**src/rtl/rotation_seq.sv**
```systemverilog
// Purpose : iterative CORDIC rotation, polar (r, angle) in -> saturated cartesian (x, y) out.
// Latency : valid_o pulses N+1 cycles after the accepting edge; one sample per N+2 cycles.
// Backpr. : ready_o is high only when idle; valid_i while busy is ignored and the sample is dropped.
//
// Ports:
//   clk_i, rstn_i        clock, asynchronous active-low reset
//   valid_i / ready_o    input handshake (accept on valid_i && ready_o)
//   r_i                  unsigned magnitude, DW bits
//   angle_i              {quadrant[1:0], in-quadrant angle[AW-1:0]}, 2**AW units = pi/2
//   valid_o              one-cycle result strobe
//   x_o / y_o            signed result, held until the next result
module rotation_seq #(
    parameter int              N    = 16,
    parameter int              DW   = 16,
    parameter int              AW   = 16,
    // Entry i lives at bits [i*AW +: AW]: round(atan(2**-i) * 2**AW / (pi/2)).
    parameter logic [N*AW-1:0] ATAN = {16'd1,    16'd3,    16'd5,    16'd10,
                                       16'd20,   16'd41,   16'd81,   16'd163,
                                       16'd326,  16'd652,  16'd1303, 16'd2604,
                                       16'd5188, 16'd10221, 16'd19344, 16'd32768},
    parameter int              KW   = DW,
    parameter int unsigned     K    = $rtoi(0.6072529 * (2.0 ** KW) + 0.5)
) (
    input  logic          clk_i,
    input  logic          rstn_i,
    input  logic          valid_i,
    output logic          ready_o,
    input  logic [DW-1:0] r_i,
    input  logic [AW+1:0] angle_i,
    output logic          valid_o,
    output logic [DW-1:0] x_o,
    output logic [DW-1:0] y_o
);

    localparam int XW = DW + 2;              // x/y datapath: headroom for the ~1.647 CORDIC gain
    localparam int ZW = AW + 1;              // residual angle, signed
    localparam int CW = (N > 1) ? $clog2(N) : 1;
    localparam int PW = XW + KW + 1;         // gain-compensation product
    localparam int SW = DW + 3;              // scaled value, room to negate before saturation

    localparam logic [KW-1:0]        K_L  = KW'(K);
    localparam logic signed [SW-1:0] SMAX = SW'((1 <<< (DW - 1)) - 1);
    localparam logic signed [SW-1:0] SMIN = -SMAX;

    typedef enum logic [1:0] {IDLE, ITER, SCALE} state_t;

    state_t                state_q, state_d;
    logic signed [XW-1:0]  x_q, x_d, y_q, y_d;
    logic signed [ZW-1:0]  z_q, z_d;
    logic [CW-1:0]         cnt_q, cnt_d;
    logic [1:0]            quad_q, quad_d;
    logic [DW-1:0]         xo_q, xo_d, yo_q, yo_d;
    logic                  vo_q, vo_d;

    // Combinational helpers
    logic signed [XW-1:0]  xs, ys;
    logic signed [ZW-1:0]  atan_i;
    logic signed [PW-1:0]  prod_x, prod_y;
    logic signed [SW-1:0]  sx, sy, mx, my;

    // Symmetric clamp: the most negative code is never produced.
    function automatic logic [DW-1:0] sat(input logic signed [SW-1:0] v);
        if (v > SMAX)      return SMAX[DW-1:0];
        else if (v < SMIN) return SMIN[DW-1:0];
        else               return v[DW-1:0];
    endfunction

    always_comb begin
        xs     = x_q >>> cnt_q;
        ys     = y_q >>> cnt_q;
        atan_i = $signed({1'b0, ATAN[cnt_q*AW +: AW]});

        prod_x = PW'(x_q) * PW'($signed({1'b0, K_L}));
        prod_y = PW'(y_q) * PW'($signed({1'b0, K_L}));
        sx     = SW'(prod_x >>> KW);
        sy     = SW'(prod_y >>> KW);

        // Rotation was done inside the first quadrant; fold in the quadrant
        // by a multiple of 90 degrees.
        unique case (quad_q)
            2'd0:    begin mx =  sx; my =  sy; end
            2'd1:    begin mx = -sy; my =  sx; end
            2'd2:    begin mx = -sx; my = -sy; end
            default: begin mx =  sy; my = -sx; end
        endcase
    end

    always_comb begin
        state_d = state_q;
        x_d     = x_q;
        y_d     = y_q;
        z_d     = z_q;
        cnt_d   = cnt_q;
        quad_d  = quad_q;
        xo_d    = xo_q;
        yo_d    = yo_q;
        vo_d    = 1'b0;

        unique case (state_q)
            IDLE: begin
                if (valid_i) begin
                    quad_d  = angle_i[AW+1:AW];
                    x_d     = XW'(r_i);
                    y_d     = '0;
                    z_d     = $signed({1'b0, angle_i[AW-1:0]});
                    cnt_d   = '0;
                    state_d = ITER;
                end
            end
            ITER: begin
                // Drive the residual angle toward zero.
                if (!z_q[ZW-1]) begin
                    x_d = x_q - ys;
                    y_d = y_q + xs;
                    z_d = z_q - atan_i;
                end else begin
                    x_d = x_q + ys;
                    y_d = y_q - xs;
                    z_d = z_q + atan_i;
                end
                if (cnt_q == CW'(N - 1)) begin
                    cnt_d   = '0;
                    state_d = SCALE;
                end else begin
                    cnt_d   = cnt_q + 1'b1;
                end
            end
            SCALE: begin
                xo_d    = sat(mx);
                yo_d    = sat(my);
                vo_d    = 1'b1;
                state_d = IDLE;
            end
            default: state_d = IDLE;
        endcase
    end

    always_ff @(posedge clk_i or negedge rstn_i) begin
        if (!rstn_i) begin
            state_q <= IDLE;
            x_q     <= '0;
            y_q     <= '0;
            z_q     <= '0;
            cnt_q   <= '0;
            quad_q  <= '0;
            xo_q    <= '0;
            yo_q    <= '0;
            vo_q    <= 1'b0;
        end else begin
            state_q <= state_d;
            x_q     <= x_d;
            y_q     <= y_d;
            z_q     <= z_d;
            cnt_q   <= cnt_d;
            quad_q  <= quad_d;
            xo_q    <= xo_d;
            yo_q    <= yo_d;
            vo_q    <= vo_d;
        end
    end

    assign ready_o = (state_q == IDLE);
    assign valid_o = vo_q;
    assign x_o     = xo_q;
    assign y_o     = yo_q;

endmodule
```
**config.mk**
```make
export PLATFORM = ihp-sg13g2
export DESIGN_NAME = rotation_seq
export DESIGN_NICKNAME = d
export VERILOG_FILES = /design/src/rtl/rotation_seq.sv
export SDC_FILE = /design/constraint.sdc
export NUM_CORES = 1
export LEC_CHECK = 0
export ABC_AREA = 0
export BUFFER_PORTS_ARGS = -buffer_cell sg13g2_buf_2
export CORE_MARGIN = 20
export CORE_UTILIZATION = 25
export DETAILED_ROUTE_END_ITERATION = 6
export GPL_TIMING_DRIVEN = 0
export HOLD_SLACK_MARGIN = 0.02
export PLACE_DENSITY_LB_ADDON = 0.1
export REMOVE_ABC_BUFFERS = 1
export SLEW_MARGIN = 20
export SYNTH_ARGS = -nofsm -noshare
export SYNTH_HDL_FRONTEND = slang
export SYNTH_SLANG_ARGS = --single-unit
```
**constraint.sdc**
```tcl
create_clock -name clk_i -period 5.2 [get_ports clk_i]
set_input_delay 0.26 -clock clk_i [delete_from_list [all_inputs] [get_ports clk_i]]
set_output_delay 0.26 -clock clk_i [all_outputs]
set_load 0.05 [all_outputs]
```
== After elaboration in Yosys (flattened, before gate mapping) ==
Index checks and enable logic that the tools add are counted.

* Input bits: 37
* Logic and storage cells: 62
* Output and inout port bits: 34
* Bits in registers: 94

* Mux-type cells: 22
* Multiply operators: 2
* Eq/ne operators: 7
* Shift-type cells: 3
* Add/sub/neg operators: 9
* Magnitude comparators: 4
* Reductions and logical operators: 6

{| class="wikitable"
|+ Operator list
! kind !! number
|-
| indexed part select 256 x 9 -> 16 bit (first input constant) || 1
|-
| case mux 19 bit (3 select lines) || 2
|-
| 2-to-1 mux 18 bit || 4
|-
| case mux 18 bit (2 select lines) || 2
|-
| multiplier 18 x 17 -> 35 bit (second input constant) || 2
|-
| 2-to-1 mux 16 bit || 4
|-
| > comparator 19 x 16 -> 1 bit (second input constant) || 2
|-
| < comparator 19 x 16 -> 1 bit (second input constant) || 2
|-
| negation 19 bit || 2
|-
| adder 18 bit || 2
|-
| >>> shifter 18 x 4 -> 18 bit || 2
|-
| subtractor 18 bit || 2
|-
| 2-to-1 mux 17 bit || 2
|-
| case mux 17 bit (2 select lines) || 1
|-
| adder 17 bit || 1
|-
| subtractor 17 bit || 1
|-
| 2-to-1 mux 4 bit || 2
|-
| case mux 4 bit (2 select lines) || 1
|-
| AND reduction 2 bit || 3
|-
| adder 4 x 1 -> 4 bit (second input constant) || 1
|-
| equality test 2 x 1 -> 1 bit (second input constant) || 2
|-
| equality test 2 bit (second input constant) || 2
|-
| equality test 4 bit (second input constant) || 1
|-
| zero test 2 bit || 2
|-
| other kinds (5) || 7
|}

== Longest topological paths before layout ==
Gate-level depths: netlist of run 1.

* Word-level depth: 6
* Depth in mapped cells: 42
* Gate-level depth less buffers: 26

== Worst setup path before layout of run 1 ==
Ideal clock, no wire load.

* Path kind: reg2reg
* Start: register y_q[4]
* End: register xo_q[2], in the netlist x_o[2]
* Cell stages (with the launch flop): 39
* Slack: 548 ps
* Path buffers: 12
* Library setup time: 127 ps
* Clock period less this slack: 4,652 ps
* Arrival: 4,525 ps
* Required time: 5,073 ps
* Cells stage by stage: dfrbpq_1 > buf_2 > nor2b_1 > buf_2 > xnor2_1 > mux2_1 > buf_1 > xnor2_1 > or3_1 > nand3_1 > nor2b_1 > xor2_1 > mux2_1 > buf_1 > and3_1 > buf_1 > nor4_1 > a221oi_1 > (+3 left out) > and2_2 > buf_8 > and2_2 > buf_8 > nand4_1 > buf_4 > nor4_2 > and3_1 > nand4_1 > buf_4 > o21ai_1 > nand2b_2 > and3_2 > buf_8 > a21oi_2 > buf_8 > or3_1 > a22oi_1

* Cells in the longest elaborated chain, start to end: 6
* Elaborated cells on any way between the ends: 7
* Those cells by class: add/sub (1); mul (1); order compare (2); mux (3)

{| class="wikitable"
|+ Ends and longest elaborated chain
! element !! line !! source
|-
| from (decl) || 48 || <nowiki>logic signed [XW-1:0] x_q, x_d, y_q, y_d;</nowiki>
|-
| from (signal assigned) || 152 || <nowiki>y_q <= y_d;</nowiki>
|-
| multiplier 18 x 17 -> 35 bit (*) || 74 || <nowiki>prod_y = PW'(y_q) * PW'($signed({1'b0, K_L}));</nowiki>
|-
| negation 19 bit || 82 || <nowiki>2'd1: begin mx = -sy; my = sx; end</nowiki>
|-
| case mux 19 bit (3 select lines) (*) || 80 || <nowiki>unique case (quad_q)</nowiki>
|-
| < comparator 19 x 16 -> 1 bit || 64 || <nowiki>else if (v < SMIN) return SMIN[DW-1:0];</nowiki>
|-
| 2-to-1 mux 16 bit || 64 ||
|-
| 2-to-1 mux 16 bit (*) || 63 || <nowiki>if (v > SMAX) return SMAX[DW-1:0];</nowiki>
|-
| to (signal assigned) || 156 || <nowiki>xo_q <= xo_d;</nowiki>
|-
| to (decl) || 52 || <nowiki>logic [DW-1:0] xo_q, xo_d, yo_q, yo_d;</nowiki>
|}

Mark *: on every way between the ends. The rest lies on a longest branch, timed or not.
A chain may end at the register's enable or synchronous reset.

== Worst setup path in the final report of run 1 ==
* Start: register x_q[17]
* End: register xo_q[2], in the netlist x_o[2]

* Cells in the longest elaborated chain, start to end: 6
* Elaborated cells on any way between the ends: 7
* Those cells by class: add/sub (1); mul (1); order compare (2); mux (3)

{| class="wikitable"
|+ Ends and longest elaborated chain
! element !! line !! source
|-
| from (decl) || 48 ||
|-
| from (signal assigned) || 141 || <nowiki>x_q <= '0;</nowiki>
|-
| from (signal assigned) || 151 || <nowiki>x_q <= x_d;</nowiki>
|-
| multiplier 18 x 17 -> 35 bit (*) || 73 || <nowiki>prod_x = PW'(x_q) * PW'($signed({1'b0, K_L}));</nowiki>
|-
| negation 19 bit || 83 || <nowiki>2'd2: begin mx = -sx; my = -sy; end</nowiki>
|-
| case mux 19 bit (3 select lines) (*) || 80 ||
|-
| < comparator 19 x 16 -> 1 bit || 64 ||
|-
| 2-to-1 mux 16 bit || 64 ||
|-
| 2-to-1 mux 16 bit (*) || 63 ||
|}

Marked as above.

==> impl_results.md, run 1 <==
- Clock insertion delay at the later pin of the skew report: 270 ps
- Routed WL per cell: 33.7 um
- Clock Root Buffer: buf_16
- Filler Cell Count: 17300
- Crit. End Element: flip-flop
- Avg Inst Size Synth: approximately 11 um2
- GRT Resource Usage Total: 9.02%
- Distinct cells, synth: 41
- Die X: roughly 530 um
- Reg2Reg Depth: 38
- Hold Path Stages: 2
- Final hold vios: 0
- Min cycle time layout: about 5200 ps
- Num CTS Buffers: 17
- Sequential share of the synthesized area: 7.59%
- Total number of vias: 39800
- Fin. max-slew vios: 0
- Number of DRC markers in iteration 0: 2395
- Vias per Instance: 6.57
- Synth cell count leaders: 570 x o21ai_1, 568 x xnor2_1, 539 x buf_1, 510 x nand2_1, 452 x nor2_1
- Cts hold-fix bufs: 0
- Most used cell, CP: buf_2
- Synth Instances: 5555
- FMAX: ~190 MHz
- Worst-path clk slew: ~30 ps
- Top-count cell post-synth: o21ai_1
- CP Launch Type: flip-flop
- Final layout net count: between 6000 and 7000
- Slowest CP cell: mux2_2
- Multi-input gate area: between 0.04 and 0.05 mm2
- Largest net degree at the start of global routing: 17
- Largest stage delay, worst path: roughly 200 ps
- Worst Hold Launch: angle_i[16]
- Initial antenna violation count: 2
- Fin crit share: 100%
- CP max FO: 8
- Final wirelength: between 200 and 250 mm
- Largest area contributor in the netlist: xnor2_1
- Top cell type's share of synthesized area: 13.6%
- Detail Route Antenna Nets: 0
- Finished Cell Area: 0.0677 mm2
- RSZ-0062 raised after global routing: true
- Req. time, crit path: around 5300 ps
- Area delta synth->final: 11.5%
- Failing checks: max-fanout violations, negative setup slack
- DP Area: ~0.059 mm2
- Die H: 533 um
- Ranking of synthesized cells by area: xnor2_1 14%, o21ai_1 8.5%, dfrbpq_1 7.6%
- Tap cells: 0
- First-pass DRT Iterations: 5
- Clock Tree Buf Depth: 2
- CORE AREA: about 0.24 mm2
- Post-route setup slack: -9.36 ps
- Overflow after GRT: 0
- Pins over their fanout limit: 1
- Vias in the first global route: 39100
- Starting Density: 25.3%
- IO Port Bufs: 70
- Die area: 0.284 mm2
- Reg area: ~0.0047 mm2
- Status: finished, violations left
- Ys flop type: dfrbpq_1
- Max-Cap Viols: 0
- #FFs+latches synth: 94
- Cell Area, Synth: 0.0607 mm2
- CTS tree: built
- Syn. warnings: 1
- Metal2 WL: 106 mm
- WHS Endpoint: quad_q[0]
- Arr. time, crit path: 5330 ps
- Slew headroom: between 70% and 80%
- First-pass GRT wire length: 296 mm
- R2r endpoint: x_o[2]
- Delay-heaviest family, CP: simple AND/OR/NAND/NOR gates
- Num ports: 71
- Hpwl dp: around 170 mm
- Layout cell share with drive strength beyond 1: 12.8%
- Standard-cell rows: 129
- Final Wtd Congestion: around 0.46
- Setup TNS: -9.64 ps
- RR Startpoint: x_q[17]
- Hold Crit Class: input port to flip-flop
- H-tree Lvls: 4
- Metal3 wire len: 89.5 mm
- Clock sink total: 94
- CP bufs+invs: 12
- DR WL Metal4: 8.36 mm
- Number of inserted diodes: 0
- DRC: 0
- Critical path type: flip-flop to flip-flop
- Slew @ Worst Pin: 504 ps
- Layout Skew: 39.5 ps
- Final setup viols: 2
- FF-to-FF setup slack: -9 ps
## state kept, by name (all words and copies together), names as in the netlist
| name | cells |
|---|---|
| y_q | 18 |
| x_q | 18 |
| quad_q | 2 |
| y_o | 16 |
| x_o | 16 |
| valid_o | 1 |
| z_q | 17 |
| cnt_q | 4 |
| state_q | 2 |
## metrics by stage
stage	hold WS [ps]	utilization (%)	instances	setup WS, ps
final	203	28.2	6055	-9.36
after global placement	282	22.8	4869	-4030
after CTS	95.5	26.6	5797	-0.235
after floorplan	272	-	4799	-656
after detailed placement	281	24.4	5390	-2970
after global routing	40.5	28.2	6055	-353
## per-layer routing
metal	part of all wire [%]	track usage [%]	vias to the layer above
Metal1	-	-	20000
Metal2	52	22.0	18800
Metal3	44	14.5	992
Metal4	4.1	0.304	6
Metal5	0.036	0	-
## cells in the final DEF, fill, tap and decap left out, types with 22 or more instances in the layout
cell type	instances
inv_1	150
xor2_1	142
a21oi_1	404
nor2_1	432
buf_16	22
nand2b_1	177
nand2_1	487
nand2_2	27
or3_1	43
a221oi_1	151
a21o_1	162
nand4_1	71
buf_4	100
dfrbpq_2	26
dfrbpq_1	68
mux4_1	46
buf_1	733
mux2_1	128
buf_2	314
and3_1	54
buf_8	85
a21oi_2	49
xnor2_1	568
nand3b_1	54
nor3_1	131
or2_1	95
a22oi_1	147
nor2b_1	66
and2_1	133
nor2b_2	34
o21ai_1	570
nand3_1	219
## cell families after synthesis
kind of cell	count (synthesis)	share of synthesized area, %
simple gates	2155	31.1
compound gates	1489	25.1
buf+inv	929	12.4
xor+xnor	710	17.0
mux	178	6.84
flops	94	7.59
## worst max path at each step
stage / end / from / depth (start not counted)
floorplan: x_o[8] / x_q[4] / 26
global placement: x_o[8] / x_q[6] / 26
detailed placement: x_o[9] / x_q[3] / 33
CTS: x_o[9] / x_q[6] / 38
global route: x_o[4] / x_q[2] / 37
finish: x_o[2] / x_q[17] / 38
## area by class of cell
cell class | count | share of cell area (%)
inverter | 173 | 1.52
multi-input combinational | 4532 | 72.9
clock buffer | 17 | 1.14
sequential | 94 | 6.87
timing repair buffer | 1237 | 17.5
clock inverter | 2 | 0.0161
## what timing repair did
item,4_1_cts,5_1_grt
resized for setup,390,344
setup endpoints to repair,34,38
setup buffers,411,274
pin swaps,241,290
endpoints found under the hold margin,0,0
Power of run 1 is not shown: default switching activity piles up to over one toggle a cycle in this logic, so the estimate is an artifact.
==> run 2: changes to the inputs <==
--- a/config.mk
+++ b/config.mk
@@ -9,10 +9,11 @@
 export BUFFER_PORTS_ARGS = -buffer_cell sg13g2_buf_2
 export CORE_MARGIN = 20
 export CORE_UTILIZATION = 25
+export CTS_CLUSTER_DIAMETER = 60
 export DETAILED_ROUTE_END_ITERATION = 6
 export GPL_TIMING_DRIVEN = 0
 export HOLD_SLACK_MARGIN = 0.02
-export PLACE_DENSITY_LB_ADDON = 0.1
+export PLACE_DENSITY = 0.46
 export REMOVE_ABC_BUFFERS = 1
 export SLEW_MARGIN = 20
 export SYNTH_ARGS = -nofsm -noshare
==> impl_results.md, run 2 (synthesis gave the netlist of run 1 again) <==
- Status: finished, violations left (unchanged)
- Failing checks: max-fanout violations, negative setup slack (unchanged)
- Final layout net count: 6159 (was 6092)
- Most Used Layer, Global Route: Metal2 (unchanged)
- Setup crit start: x_q[16] (was x_q[17])
- Hold Slack: 218 ps (was 203 ps)
- Reg2Reg Depth: 43 (was 38)
- Slowest CP cell: mux2_1 (was mux2_2)
- Slew @ Worst Pin: 435 ps (was 504 ps)
- Final hold vios: 0 (unchanged)
- Filler Cell Count: 17000 (was 17300)
- H-tree Lvls: 4 (unchanged)
- CP max FO: 8 (unchanged)
- Reg area: 0.00466 mm2 (was 0.00465 mm2)
- Largest stage delay, worst path: 200 ps (about the same)
- Standard-cell rows: 129 (unchanged)
- Final wirelength: 191 mm (was 204 mm)
- Multi-input gate area: 0.0494 mm2 (about the same)
- Pins over their fanout limit: 1 (unchanged)
- Die area: 0.284 mm2 (unchanged)
- Final Wtd Congestion: 0.461 (was 0.456)
- DRC: 0 (unchanged)
- GRT Resource Usage Total: 8.23% (was 9.02%)
- Num CTS Buffers: 17 (unchanged)
- Clock insertion delay at the later pin of the skew report: 250 ps (was 270 ps)
- Util after Layout: 28.5% (was 28.2%)
- Metal3 usage: 12.5% (was 14.5%)
- Num ports: 71 (unchanged)
- Commonest non-fill, non-tap cell in the layout: buf_1 (unchanged)
- Clock sink total: 94 (unchanged)
- Finished Layout Cells: 6123 (was 6055)
- Detail Route Antenna Nets: 0 (unchanged)
- RR Startpoint: x_q[16] (was x_q[17])
- Metal2 Use GR: 20.5% (was 22.0%)
- CP Launch Type: flip-flop (unchanged)
- CORE AREA: 0.240 mm2 (unchanged)
- First-pass GRT wire length: 276 mm (was 296 mm)
- Hold Path Stages: 2 (unchanged)
- Layout cell share with drive strength beyond 1: 12.7% (was 12.8%)
- DP Area: 0.0586 mm2 (was 0.0585 mm2)
- Area delta synth->final: 12.9% (was 11.5%)
- Placed Cells incl. Taps: 5395 (was 5390)
- RSZ-0062 raised after global routing: true (unchanged)
- Die H: 533 um (unchanged)
- Max-Cap Viols: 0 (unchanged)
- Hpwl dp: 152 mm (was 166 mm)
- Clock Tree Buf Depth: 2 (unchanged)
- Routed WL per cell: 31.2 um (was 33.7 um)
- Fin crit share: 100% (about the same)
- Most used cell, CP: buf_1 (was buf_2)
- Overflow after GRT: 0 (unchanged)
- Clock Root Buffer: buf_16 (unchanged)
- Arr. time, crit path: 5290 ps (was 5330 ps)
- Fin. max-slew vios: 0 (unchanged)
- First-pass DRT Iterations: 7 (was 5)
- Hold Crit Class: input port to flip-flop (unchanged)
- Critical path type: flip-flop to flip-flop (unchanged)
- Finished Cell Area: 0.0685 mm2 (was 0.0677 mm2)
- Crit. End Element: flip-flop (unchanged)
- Slew headroom: 82.6% (was 79.9%)
- FMAX: 192 MHz (about the same)
- Post-route setup slack: -0.167 ps (was -9.36 ps)
- Initial antenna violation count: 1 (was 2)
- Commonest cells after routing, fill and taps aside: 809 x buf_1, 570 x o21ai_1, 568 x xnor2_1 (was 733 x buf_1, 570 x o21ai_1, 568 x xnor2_1)
- Die X: 533 um (unchanged)
- Largest net degree at the start of global routing: 17 (unchanged)
- Layout Skew: 27.6 ps (was 39.5 ps)
- Final setup viols: 1 (was 2)
- Largest registers: x_q x18, y_q x18, z_q x17 (unchanged)
- Tap cells: 0 (unchanged)
- Number of DRC markers in iteration 0: 3152 (was 2395)
- IO Port Bufs: 70 (unchanged)
- Vias in the first global route: 37900 (was 39100)
- Worst Hold Launch: angle_i[17] (was angle_i[16])
- Cts hold-fix bufs: 0 (unchanged)
- Metal4 Use GR: 0.585% (was 0.304%)
- Vias per Instance: 6.76 (was 6.57)
- Req. time, crit path: 5290 ps (was 5320 ps)
- CTS tree: built (unchanged)
- Total number of vias: 41400 (was 39800)
- Worst-path clk slew: 30 ps (about the same)
- Starting Density: 25.3% (unchanged)
- Min cycle time layout: 5200 ps (was 5210 ps)
run 2: worst paths after layout:
path                             end  slack (ps)
hold reg to reg              x_o[15]         280
setup / recovery             y_o[10]        -0.2
min in group asynchronous    x_o[10]         480
hold / removal             quad_q[1]         220
setup reg to reg             y_o[10]        -0.2
max in group asynchronous     z_q[9]        3870
run 2: timing repair:
| item | 4_1_cts | 5_1_grt |
|---|---|---|
| setup buffers | 339 | 403 |
| pin swaps | 209 | 326 |
| endpoints found under the setup margin | 33 | 40 |
| gates cloned | 0 | 0 |
| gates resized for setup | 270 | 494 |
run 2: layer usage:
metal,share of wire (%),wire [um],up-vias
Metal5,0.28,540,-
Metal2,51,96500,19400
Metal4,7.6,14400,22
Metal1,-,-,20200
Metal3,42,79300,1844
run 2: critical path, delay by kind of cell (launching register included):
family / cells / cell delay [ps]
buf+inv: 22 / 2220
flops: 1 / 170
simple gates: 12 / 1460
xor+xnor: 1 / 160
compound gates: 6 / 690
mux: 2 / 390
run 2: metrics by stage:
| stage | setup TNS (ps) | setup WS, ps |
|---|---|---|
| 2_1_floorplan | -18090 | -656 |
| 3_3_place_gp | -119500 | -3650 |
| 3_5_place_dp | -87170 | -2930 |
| 4_1_cts | 0 | 0.120 |
| 5_1_grt | -6720 | -282 |
| 6_report | -0.167 | -0.167 |
run 2: final cells by class:
cell class	instances	area share [%]
Multi-Input combinational cell	4532	72.1
Sequential cell	94	6.81
Inverter	173	1.52
Clock buffer	17	1.13
Antenna cell	1	0.00795
Clock inverter	2	0.0159
Timing Repair Buffer	1304	18.4
Power of run 2 is left out for the same reason.
==> run 3: changes to the inputs <==
--- a/config.mk
+++ b/config.mk
@@ -7,6 +7,7 @@
 export LEC_CHECK = 0
 export ABC_AREA = 0
 export BUFFER_PORTS_ARGS = -buffer_cell sg13g2_buf_2
+export CORE_ASPECT_RATIO = 0.75
 export CORE_MARGIN = 20
 export CORE_UTILIZATION = 25
 export CTS_CLUSTER_DIAMETER = 60
==> impl_results.md, run 3 (synthesis gave the netlist of run 1 again) <==
- Min cycle time layout: 5380 ps (was 5200 ps)
- Largest net degree at the start of global routing: 17 (unchanged)
- Final wirelength: 198 mm (was 191 mm)
- CTS tree: built (unchanged)
- Failing checks: max-fanout violations, negative setup slack (unchanged)
- Clock sink total: 94 (unchanged)
- Finished Layout Cells: 6041 (was 6123)
- Fin. max-slew vios: 0 (unchanged)
- DP Area: 0.0585 mm2 (was 0.0586 mm2)
- Standard-cell rows: 112 (was 129)
- Largest stage delay, worst path: 270 ps (was 200 ps)
- Delay-heaviest family, CP: simple AND/OR/NAND/NOR gates (was buffers and inverters)
- Routed WL per cell: 32.7 um (was 31.2 um)
- GRT Resource Usage Total: 8.60% (was 8.23%)
- Req. time, crit path: 5300 ps (was 5290 ps)
- Finished Cell Area: 0.0672 mm2 (was 0.0685 mm2)
- Hold Crit Class: input port to flip-flop (unchanged)
- Crit. End Element: flip-flop (unchanged)
- IO Port Bufs: 70 (unchanged)
- Max-Cap Viols: 0 (unchanged)
- CP bufs+invs: 10 (was 22)
- Placed Cells incl. Taps: 5386 (was 5395)
- Status: finished, violations left (unchanged)
- Die H: 467 um (was 533 um)
- Total number of vias: 40300 (was 41400)
- CP Launch Type: flip-flop (unchanged)
- Commonest non-fill, non-tap cell in the layout: buf_1 (unchanged)
- Vias per Instance: 6.67 (was 6.76)
- Detail Route Antenna Nets: 0 (unchanged)
- Overflow after GRT: 0 (unchanged)
- Most used cell, CP: buf_2 (was buf_1)
- Area delta synth->final: 10.8% (was 12.9%)
- Number of DRC markers in iteration 0: 2291 (was 3152)
- Initial antenna violation count: 0 (was 1)
- Critical path type: flip-flop to flip-flop (unchanged)
- First-pass DRT Iterations: 5 (was 7)
- Layout cell share with drive strength beyond 1: 12.0% (was 12.7%)
- Slew @ Worst Pin: 599 ps (was 435 ps)
- FMAX: 186 MHz (was 192 MHz)
- Slew headroom: 76.1% (was 82.6%)
- Final hold vios: 0 (unchanged)
- Final layout net count: 6076 (was 6159)
- DRC: 0 (unchanged)
- Num CTS Buffers: 17 (unchanged)
- Worst-path clk slew: 30 ps (about the same)
- Vias in the first global route: 39300 (was 37900)
- Arr. time, crit path: 5480 ps (was 5290 ps)
- H-tree Lvls: 4 (unchanged)
- Clock insertion delay at the later pin of the skew report: 260 ps (was 250 ps)
- Die X: 609 um (was 533 um)
- Starting Density: 25.2% (was 25.3%)
- Slowest CP cell: dfrbpq_1 (was mux2_1)
- Clock Tree Buf Depth: 2 (unchanged)
- CORE AREA: 0.241 mm2 (was 0.240 mm2)
- Commonest cells after routing, fill and taps aside: 766 x buf_1, 570 x o21ai_1, 568 x xnor2_1 (was 809 x buf_1, 570 x o21ai_1, 568 x xnor2_1)
- Layout Skew: 37.3 ps (was 27.6 ps)
- RSZ-0062 raised after global routing: true (unchanged)
- CP max FO: 8 (unchanged)
- Final Wtd Congestion: 0.485 (was 0.461)
- Hpwl dp: 158 mm (was 152 mm)
- Post-route setup slack: -175 ps (was -0.167 ps)
- Largest registers: x_q x18, y_q x18, z_q x17 (unchanged)
- Fin crit share: 103% (was 100%)
- First-pass GRT wire length: 287 mm (was 276 mm)
- Cts hold-fix bufs: 0 (unchanged)
- Clock Root Buffer: buf_16 (unchanged)
- Num ports: 71 (unchanged)
- Pins over their fanout limit: 1 (unchanged)
- Tap cells: 0 (unchanged)
- Die area: 0.284 mm2 (about the same)
- Final setup viols: 29 (was 1)
run 3: cell types whose count changed in the layout (fill, tap and decap cells not counted), moves of 5 or more:
cell / before / now
buf_1: 809 / 766
inv_1: 151 / 156
nor2b_1: 61 / 66
buf_8: 93 / 71
nand2_1: 489 / 494
nand2_2: 25 / 20
nor2b_2: 39 / 34
buf_4: 88 / 74
run 3: routing by layer:
layer / part of all wire (%) / routed length (um) / vias to the layer above / GRT usage, %
Metal5: 0.39 / 771 / - / 0.112
Metal3: 54 / 106000 / 1355 / 17.1
Metal2: 42 / 82400 / 18900 / 16.9
Metal4: 4.2 / 8320 / 32 / 0.201
Metal1: - / - / 20000 / -
run 3: path summary, 6_finish.rpt:
check / start / depth (start not counted) / endpoint / slack [ps]
worst max register to register: x_q[17] / 34 / x_o[14] / -180
worst max-delay path: x_q[17] / 34 / x_o[14] / -180
worst min-delay path: angle_i[17] / 2 / quad_q[1] / 220
worst min register to register: x_o[0] / 2 / x_o[0] / 290
max in group asynchronous: rstn_i / 6 / x_o[9] / 3470
min in group asynchronous: rstn_i / 3 / x_q[13] / 680
run 3: cell type report:
type | count | area, um2
fillers | 17100 | 173000
clock inverters | 2 | 10.9
flip-flops and latches | 94 | 4660
clock buffers | 17 | 771
multi-input cells | 4532 | 49400
inverters | 173 | 1020
repair buffers | 1221 | 11400
diodes | 2 | 10.9
run 3: what timing repair did:
action | in CTS | in global routing
pin swaps | 269 | 220
gates resized for setup | 423 | 207
endpoints found under the setup margin | 33 | 37
setup buffers | 455 | 209
run 3: per-stage QoR:
step / util (%) / setup WS, ps / hold slack (ps) / TNS (ps)
6_report: 27.9 / -175 / 222 / -3230
2_1_floorplan: - / -656 / 272 / -18090
3_5_place_dp: 24.3 / -3040 / 285 / -91490
5_1_grt: 27.9 / -479 / 151 / -12200
4_1_cts: 26.8 / 1.70 / 92.9 / 0
3_3_place_gp: 22.8 / -3970 / 280 / -130150
run 3: worst reg2reg max path, delay by kind of cell, from the launching register on:
family,cells,stage delay (ps)
and+or+nand+nor,15,2360
buffers and inverters,10,1360
AOI/OAI and AO/OA,7,930
xor gates and xnor gates,2,310
DFF,1,270
Power of run 3 is left out for the same reason.
